`src/rtl/pn_gen_cfg.sv`:
```
// pn_gen_cfg: PN-sequence generator with a length, polynomial, seed and
// mode (Fibonacci or Galois) that can be changed at run time. It also
// guards against all-zero lock-up and measures the sequence period.
//
// Ports
//   clk          in   rising-edge clock
//   reset_n      in   asynchronous active-low reset
//   load         in   capture cfg_* and restart from the seed (wins over en)
//   cfg_n        in   register length N, clamped to 2..MAX_N when loaded
//   cfg_poly     in   characteristic polynomial (bit i = tap on state[i])
//   cfg_seed     in   initial state
//   cfg_mode     in   0 = Fibonacci, 1 = Galois
//   en           in   advance one step this cycle
//   seq          out  current state; bits >= N are always 0
//   out_bit      out  seq[0]
//   lockup       out  sticky: the last loaded seed was zero after masking
//   period_done  out  one-cycle pulse when the state returns to the seed
//   period_len   out  steps in the last completed period (saturating)
module pn_gen_cfg #(
    parameter int               MAX_N        = 16,
    parameter int               DEFAULT_N    = 4,
    parameter logic [MAX_N-1:0] DEFAULT_POLY = 16'h0003
) (
    input  logic             clk,
    input  logic             reset_n,
    input  logic             load,
    input  logic [4:0]       cfg_n,
    input  logic [MAX_N-1:0] cfg_poly,
    input  logic [MAX_N-1:0] cfg_seed,
    input  logic             cfg_mode,
    input  logic             en,
    output logic [MAX_N-1:0] seq,
    output logic             out_bit,
    output logic             lockup,
    output logic             period_done,
    output logic [MAX_N-1:0] period_len
);

    localparam logic [MAX_N-1:0] ONE     = 1;
    localparam logic [MAX_N:0]   ONE_W   = 1;
    localparam logic [4:0]       N_MIN   = 5'd2;
    localparam logic [4:0]       N_MAX   = 5'(MAX_N);
    localparam logic [4:0]       N_RESET = 5'(DEFAULT_N);

    logic [MAX_N-1:0] seq_q, seq_d;
    logic [4:0]       n_q, n_d;
    logic [MAX_N-1:0] poly_q, poly_d;
    logic [MAX_N-1:0] seed_q, seed_d;
    logic             mode_q, mode_d;
    logic [MAX_N-1:0] step_cnt_q, step_cnt_d;
    logic [MAX_N-1:0] period_len_q, period_len_d;
    logic             lockup_q, lockup_d;
    logic             period_done_q, period_done_d;

    // One extra bit so that N = MAX_N yields an all-ones mask.
    function automatic logic [MAX_N-1:0] len_mask(input logic [4:0] n);
        logic [MAX_N:0] w;
        w = (ONE_W << n) - ONE_W;
        return w[MAX_N-1:0];
    endfunction

    logic [4:0]       load_n;
    logic [MAX_N-1:0] load_mask;
    logic [MAX_N-1:0] load_seed;
    logic [MAX_N-1:0] top_bit;
    logic [MAX_N-1:0] fib_next;
    logic [MAX_N-1:0] gal_next;
    logic [MAX_N-1:0] step_next;
    logic [MAX_N-1:0] cnt_inc;

    always_comb begin
        seq_d         = seq_q;
        n_d           = n_q;
        poly_d        = poly_q;
        seed_d        = seed_q;
        mode_d        = mode_q;
        step_cnt_d    = step_cnt_q;
        period_len_d  = period_len_q;
        lockup_d      = lockup_q;
        period_done_d = 1'b0;

        if (cfg_n < N_MIN) begin
            load_n = N_MIN;
        end else if (cfg_n > N_MAX) begin
            load_n = N_MAX;
        end else begin
            load_n = cfg_n;
        end
        load_mask = len_mask(load_n);
        load_seed = cfg_seed & load_mask;

        // seq_q never has bits >= N set, so the shifted value leaves
        // position N-1 free for the Fibonacci feedback bit.
        top_bit   = ONE << (n_q - 5'd1);
        fib_next  = (seq_q >> 1) | ((^(seq_q & poly_q)) ? top_bit : '0);
        gal_next  = (seq_q >> 1) ^ ({MAX_N{seq_q[0]}} & (poly_q | top_bit));
        step_next = (mode_q ? gal_next : fib_next) & len_mask(n_q);
        cnt_inc   = (&step_cnt_q) ? step_cnt_q : step_cnt_q + ONE;

        if (load) begin
            n_d        = load_n;
            poly_d     = cfg_poly & load_mask;
            mode_d     = cfg_mode;
            step_cnt_d = '0;
            if (load_seed == '0) begin
                seed_d   = ONE;
                seq_d    = ONE;
                lockup_d = 1'b1;
            end else begin
                seed_d   = load_seed;
                seq_d    = load_seed;
                lockup_d = 1'b0;
            end
        end else if (en) begin
            seq_d = step_next;
            if (step_next == seed_q) begin
                period_done_d = 1'b1;
                period_len_d  = cnt_inc;
                step_cnt_d    = '0;
            end else begin
                step_cnt_d = cnt_inc;
            end
        end
    end

    always_ff @(posedge clk or negedge reset_n) begin
        if (!reset_n) begin
            seq_q         <= ONE;
            n_q           <= N_RESET;
            poly_q        <= DEFAULT_POLY;
            seed_q        <= ONE;
            mode_q        <= 1'b0;
            step_cnt_q    <= '0;
            period_len_q  <= '0;
            lockup_q      <= 1'b0;
            period_done_q <= 1'b0;
        end else begin
            seq_q         <= seq_d;
            n_q           <= n_d;
            poly_q        <= poly_d;
            seed_q        <= seed_d;
            mode_q        <= mode_d;
            step_cnt_q    <= step_cnt_d;
            period_len_q  <= period_len_d;
            lockup_q      <= lockup_d;
            period_done_q <= period_done_d;
        end
    end

    assign seq         = seq_q;
    assign out_bit     = seq_q[0];
    assign lockup      = lockup_q;
    assign period_done = period_done_q;
    assign period_len  = period_len_q;

endmodule

```
`config.mk`:
```
export PLATFORM = asap7
export DESIGN_NAME = pn_gen_cfg
export DESIGN_NICKNAME = d
export VERILOG_FILES = /design/src/rtl/pn_gen_cfg.sv
export SDC_FILE = /design/constraint.sdc
export NUM_CORES = 1
export LEC_CHECK = 0
export BUFFER_PORTS_ARGS = -buffer_cell BUFx2_ASAP7_75t_R
export CORE_MARGIN = 1
export CORE_UTILIZATION = 55
export CORNER = BC
export CTS_BUF_LIST = BUFx8_ASAP7_75t_R BUFx16f_ASAP7_75t_R
export CTS_CLUSTER_DIAMETER = 50
export CTS_CLUSTER_SIZE = 14
export DETAILED_ROUTE_END_ITERATION = 8
export GPL_TIMING_DRIVEN = 0
export PLACE_DENSITY_LB_ADDON = 0.25
export SETUP_SLACK_MARGIN = 20.0
export SKIP_LAST_GASP = 1
export SYNTH_ARGS = -nofsm -noshare
export SYNTH_HDL_FRONTEND = slang
export SYNTH_SLANG_ARGS = --single-unit
```
`constraint.sdc`:
```
# times in ps, capacitances in fF
create_clock -name clk -period 700 [get_ports clk]
set_clock_uncertainty 10 [all_clocks]
set_input_delay 140 -clock clk [delete_from_list [all_inputs] [get_ports clk]]
set_output_delay 140 -clock clk [all_outputs]
set_load 3 [all_outputs]
```
Word-level counts from Yosys, hierarchy flattened
Cells that the tools add are included.

storage, ports and cells
  register bits = 88
  logic and storage cells = 48
  input bits = 42

cells by class
  equal/unequal tests = 1
  magnitude comparators = 2
  $add $sub $neg = 4
  mux-type cells = 15
  bitwise logic cells = 9
  shifts and indexed selects = 3
  reduce and logical (&&, ||, !) cells = 5

operator list
  operator                 number
  $mux W16                 9
  $and A16 B16 Y16         5
  $shl A1 B5 Y16 const A   3
  $sub A16 B1 Y16 const B  2
  $add A16 B1 Y16 const B  1
  $eq A16 B16 Y1           1
  $logic_not A16 Y1        1
  $or A15 B16 Y16          1
  $or A16 B16 Y16          1
  $reduce_and A16 Y1       1
  $reduce_xor A16 Y1       1
  $xor A15 B16 Y16         1
  $mux W5                  2
  $gt A5 B5 Y1 const B     1
  $lt A5 B2 Y1 const B     1
  $sub A5 B1 Y5 const B    1
  $mux W1                  4
  $reduce_and A3 Y1        1
  $reduce_bool A2 Y1       1
  $not A1 Y1               1

Logic depth before layout (Yosys ltp)
  depth in word-level cells = 11
  mapped depth = 14
  mapped depth without buffers = 11

Worst setup path before layout
OpenSTA, ideal clock, no wires.

  kind = register -> register
  from = register n_q[2]
  to = register period_len_q[12] (netlist: period_len[12])
  period minus slack after synthesis = 371.9 ps
  buffers on the path = 3
  cell stages (with the launch flop) = 14
  slack = 328.1 ps
  arrival = 347.3 ps
  cells stage by stage = DFFASRHQNx1 -> BUFx6f -> BUFx6f -> OR5x1 -> AO222x2 -> OR5x1 -> OR5x1 -> AO211x2 -> AO21x1 -> OR3x1 -> OR4x2 -> BUFx4f -> NOR2x1 -> AO21x2

between the ends
  word-level cells in the longest chain between the ends = 9
  elaborated cells between the ends (all ways) = 13
  those cells by class = add/sub: 2; eq/ne: 1; shift: 2; mux: 2; bitwise: 5; reduce/logical: 1

RTL lines
  what                                  line  source
  from (decl)                           46    logic [4:0] n_q, n_d;
  from (signal assigned)                139   n_q <= n_d;
  $sub A5 B1 Y5                         94    top_bit = ONE << (n_q - 5'd1);
  $shl A1 B5 Y16                        94
  $or A16 B16 Y16                       96    gal_next = (seq_q >> 1) ^ ({MAX_N{seq_q[0]}} & (poly_q | top_bit));
  $and A16 B16 Y16                      96
  $xor A15 B16 Y16                      96
  $mux W16                              97    step_next = (mode_q ? gal_next : fib_next) & len_mask(n_q);
  $and A16 B16 Y16 *                    97
  $eq A16 B16 Y1 *                      116   if (step_next == seed_q) begin
  $reduce_and A3 Y1 (no source line) *  n/a
  to (signal assigned)                  144   period_len_q <= period_len_d;
  to (decl)                             51    logic [MAX_N-1:0] period_len_q, period_len_d;

Every way passes the cells marked *; elsewhere a longest branch is shown, timed or not.
A chain may end at the register's enable or synchronous reset.

Worst setup path in the final report
  from = register seq_q[2] (netlist: seq[2])
  to = register period_len_q[12] (netlist: period_len[12])

between the ends
  word-level cells in the longest chain between the ends = 8
  elaborated cells between the ends (all ways) = 9
  those cells by class = eq/ne: 1; mux: 2; bitwise: 4; reduce/logical: 2

RTL lines
  what                                  line  source
  from (decl)                           45    logic [MAX_N-1:0] seq_q, seq_d;
  from (signal assigned)                138   seq_q <= seq_d;
  $and A16 B16 Y16                      95    fib_next = (seq_q >> 1) | ((^(seq_q & poly_q)) ? top_bit : '0);
  $reduce_xor A16 Y1                    95
  $mux W16                              95
  $or A15 B16 Y16                       95
  $mux W16 *                            97
  $and A16 B16 Y16 *                    97
  $eq A16 B16 Y1 *                      116
  $reduce_and A3 Y1 (no source line) *  n/a

Marks and branches as above.

==> flow_metrics.env <==
export IMPL_grt_pass1_vias=7253
export IMPL_ys_seq_elements=88
export IMPL_status="finished, final reports clean"
export IMPL_cp_top_family="simple AND/OR/NAND/NOR gates"
export IMPL_dr_wl_m4_um=439
export IMPL_path_clk_slew_ps=15
export IMPL_synth_compound_area_frac=0.261
export IMPL_dieArea_sq_um=241
export IMPL_synthTopCellsByArea="DFFASRHQNx1, AO21x1, XNOR2x2"
export IMPL_areaGrowthSynthToFinish_pct=15.1
export IMPL_hold_depth=1
export IMPL_wirelength_m2_um=914
export IMPL_io_pins=77
export IMPL_ys_seq_area_frac=0.332
export IMPL_place_detailed_hpwl_mm=2.03
export IMPL_cts_sinks=88
export IMPL_ant_nets=0
export IMPL_die_h_um=15.5
export IMPL_gp_congestion=0.628
export IMPL_wire_per_inst_um=2.43
export IMPL_rsz0062_at_grt="no"
export IMPL_maxCapViolCount=0
export IMPL_worstPathArrival_ps=438
export IMPL_dp_cells=1058
export IMPL_drc_errors=0
export IMPL_grt_overflow_total=0
export IMPL_drive_above_1_share=0.330
export IMPL_worstPathCellList="OR2x2, XNOR2x2, XNOR2x2, XNOR2x2, XOR2x2, BUFx2, OR4x1, AO21x1, OR3x1, OR4x2, BUFx4f, NOR2x1, AO21x2"
export IMPL_cp_slowest_cell="DFFASRHQNx1"
export IMPL_fp_dieW_um=15.5
export IMPL_wl_m3_mm=1.19
export IMPL_rrSetupSlack_ps=282
export IMPL_via_per_inst=7.78
export IMPL_yosysTopAreaCell="DFFASRHQNx1"
export IMPL_post_cts_setup_buffers=0
export IMPL_synth_cell_types=42
export IMPL_fin_crit_ps=418
export IMPL_slew_violations=0
export IMPL_clockBufferDepth=2
export IMPL_worstHoldPathType="reg2reg"
export IMPL_syn_area_per_cell_sq_um=0.125
export IMPL_fin_cells=1076
export IMPL_synthSimpleGateAreaFrac=0.251
export IMPL_critPathMaxStageDelay_ps=62
export IMPL_cts_resized=0
export IMPL_finalCritPeriodShare=0.597
export IMPL_synthAdderAreaFrac=0
export IMPL_cp_start_kind="register"
export IMPL_cp_end_kind="register"
export IMPL_finalHoldViolations=0
export IMPL_relSlewSlack=0.830
export IMPL_grt_pass1_wl_mm=3.94
export IMPL_p_leak_nw=62.0
export IMPL_ctsRootBufferMaster="BUFx8"
export IMPL_tightest_slew_ps=54.4
export IMPL_powerDensity_mw_per_mm2=5080
export IMPL_min_to="seed_q[0]$_DFFE_PN1P_"
export IMPL_first_iter_violations=312
export IMPL_worstSetupPathType="reg2reg"
export IMPL_max_freq_ghz=2.39
export IMPL_cts_tree="done"
export IMPL_crit_buf_inv=2
export IMPL_synth_area_sq_um=100
export IMPL_timing_critical_path_mode_cell="XNOR2x2"
export IMPL_antennaDiodeCount=0
export IMPL_crit_fanout=10
export IMPL_num_vias=8373
export IMPL_cts_hold_fix_buffers=0
export IMPL_vdd_drop_max_mv=1.86
export IMPL_groute_usage_overall=0.131
export IMPL_ff2ff_path_depth=13
export IMPL_cp_required_ps=720
export IMPL_hp_start="seed_q[0]$_DFFE_PN1P_"
export IMPL_grt_max_degree=89
export IMPL_drt_first_pass_iters=4
export IMPL_core_area_sq_um=178
export IMPL_synthXorXnorAreaFrac=0.0704
export IMPL_start_util=0.564
export IMPL_synth_top_area_share=0.332
export IMPL_cts_max_level=3
export IMPL_clock_latency_ps=44
export IMPL_setup_viol=0
export IMPL_wl_mm=2.62
export IMPL_fin_setup_tns_ps=0
export IMPL_r2r_end="period_len[12]$_DFFE_PN0P_"
export IMPL_fillers=1042
export IMPL_synth_comb_area_leader="compound AO/OA/AOI/OAI gates"
export IMPL_io_buffers=73
export IMPL_synthCells=800
export IMPL_cts_buffers=9
export IMPL_layout_nets=1015
export IMPL_yosysWarnings=1
export IMPL_r2r_start="seq[2]$_DFFE_PN0P_"
export IMPL_num_rows=49
## through the flow
stage	cell area (sq um)	power, mW	hold slack [ps]	setup WS [ps]	util
finish	116	0.587	32.3	282	0.650
global route	116	0.601	32.6	276	0.650
CTS	115	0.582	31.8	291	0.646
detailed placement	112	0.434	31.6	294	0.632
global placement	112	0.432	30.3	296	0.632
floorplan	104	0.386	29.1	328	-
## routing by layer
layer	GRT usage	vias to the layer above	share of wire
M2	0.328	4502	0.35
M1	-	3022	-
M4	0.0422	89	0.17
M5	0.0287	4	0.025
M7	0	-	0
M6	0	0	0.00038
M3	0.245	756	0.46
## worst reg2reg max path, stage delays in order, from the launching register on
cell and delay, ps:
DFFASRHQNx1 62, OR2x2 25, XNOR2x2 25, XNOR2x2 21, XNOR2x2 27, XOR2x2 25
BUFx2 30, OR4x1 30, AO21x1 20, OR3x1 26, OR4x2 42, BUFx4f 23
NOR2x1 19, AO21x2 18
## how the worst max path moves through the flow
stage                  startpoint                          to  slack [ps]  depth (start not counted)
2_1_floorplan  n_q[2]$_DFFE_PN1P_  period_len[12]$_DFFE_PN0P_         328                         13
3_3_place_gp   seq[2]$_DFFE_PN0P_  period_len[12]$_DFFE_PN0P_         296                         13
3_5_place_dp   seq[2]$_DFFE_PN0P_  period_len[12]$_DFFE_PN0P_         294                         13
4_1_cts        seq[2]$_DFFE_PN0P_  period_len[12]$_DFFE_PN0P_         291                         13
5_1_grt        seq[2]$_DFFE_PN0P_  period_len[12]$_DFFE_PN0P_         276                         13
6_report       seq[2]$_DFFE_PN0P_  period_len[12]$_DFFE_PN0P_         282                         13
## state kept, by name, summed over array words and instances (netlist names)
signal / count
period_len: 16
poly_q: 16
seed_q: 16
seq: 16
step_cnt_q: 16
n_q: 5
lockup: 1
mode_q: 1
period_done: 1
## placed cells by master (no fill, tap or decap), types with 5 or more instances in the layout
cell | netlist | routed
TIEHIx1 | 1 | 88
BUFx3 | 5 | 5
AND4x1 | 12 | 12
OA21x2 | 38 | 38
AND2x2 | 29 | 29
OR4x1 | 16 | 16
AO22x1 | 7 | 7
OR3x1 | 32 | 32
AO32x1 | 5 | 5
NAND2x1 | 30 | 30
DFFASRHQNx1 | 88 | 88
AO21x1 | 111 | 111
AOI21x1 | 11 | 11
OR2x2 | 24 | 24
XNOR2x2 | 39 | 39
BUFx8 | 0 | 10
BUFx2 | 40 | 113
AND3x1 | 43 | 43
NOR2x1 | 65 | 65
OR5x1 | 9 | 9
AND5x1 | 6 | 6
OA211x2 | 31 | 31
OAI21x1 | 11 | 11
INVx1 | 99 | 99
OAI22x1 | 7 | 7
## final cells by class
| cell class | instances | area (sq um) | share of cell area |
|---|---|---|---|
| repair buffers | 75 | 5.96 | 0.0516 |
| tie cells | 88 | 3.85 | 0.0333 |
| clock buffers | 10 | 1.75 | 0.0151 |
| well taps | 98 | 2.86 | 0.0247 |
| flip-flops and latches | 88 | 33.4 | 0.289 |
| multi-input cells | 560 | 58.4 | 0.506 |
| inverters | 100 | 4.39 | 0.0380 |
| plain buffers | 51 | 4.17 | 0.0361 |
| clock inverters | 6 | 0.802 | 0.00694 |
## cells by family after synthesis
kind of cell / after synthesis
simple gates: 273
other cells: 1
flops: 88
xor+xnor: 44
compound gates: 243
buf+inv: 151
## synth_stat cells, drive strengths merged
cell and n:
AND5 6, BUF 51, OA21 38, NOR2 65, AOI21 11, OAI22 7
OR2 24, AO222 1, AO221 4, AO22 7, AND3 43, NOR3 3
NAND3 3, AOI221 2, OA22 4, OA31 3, AO211 3, AO32 5
TIEHI 1, OA211 31, AO33 1, OAI21 11, XOR2 4, NAND2 30
OA222 1, AO21 112, DFFASRHQN 88, XNOR2 40, OR4 17, AND4 12
OR3 32, AOI211 2, INV 100, AND2 29, OR5 9
## where the power goes
part | total, mW | switching [mW] | leakage, nW | internal, mW
Clock | 0.149 | 0.0778 | 1.98 | 0.0712
Combinational | 0.268 | 0.142 | 50.2 | 0.125
Sequential | 0.171 | 0.0184 | 9.83 | 0.152
Total | 0.587 | 0.239 | 62.0 | 0.349
(Power assumes the default switching activity.)
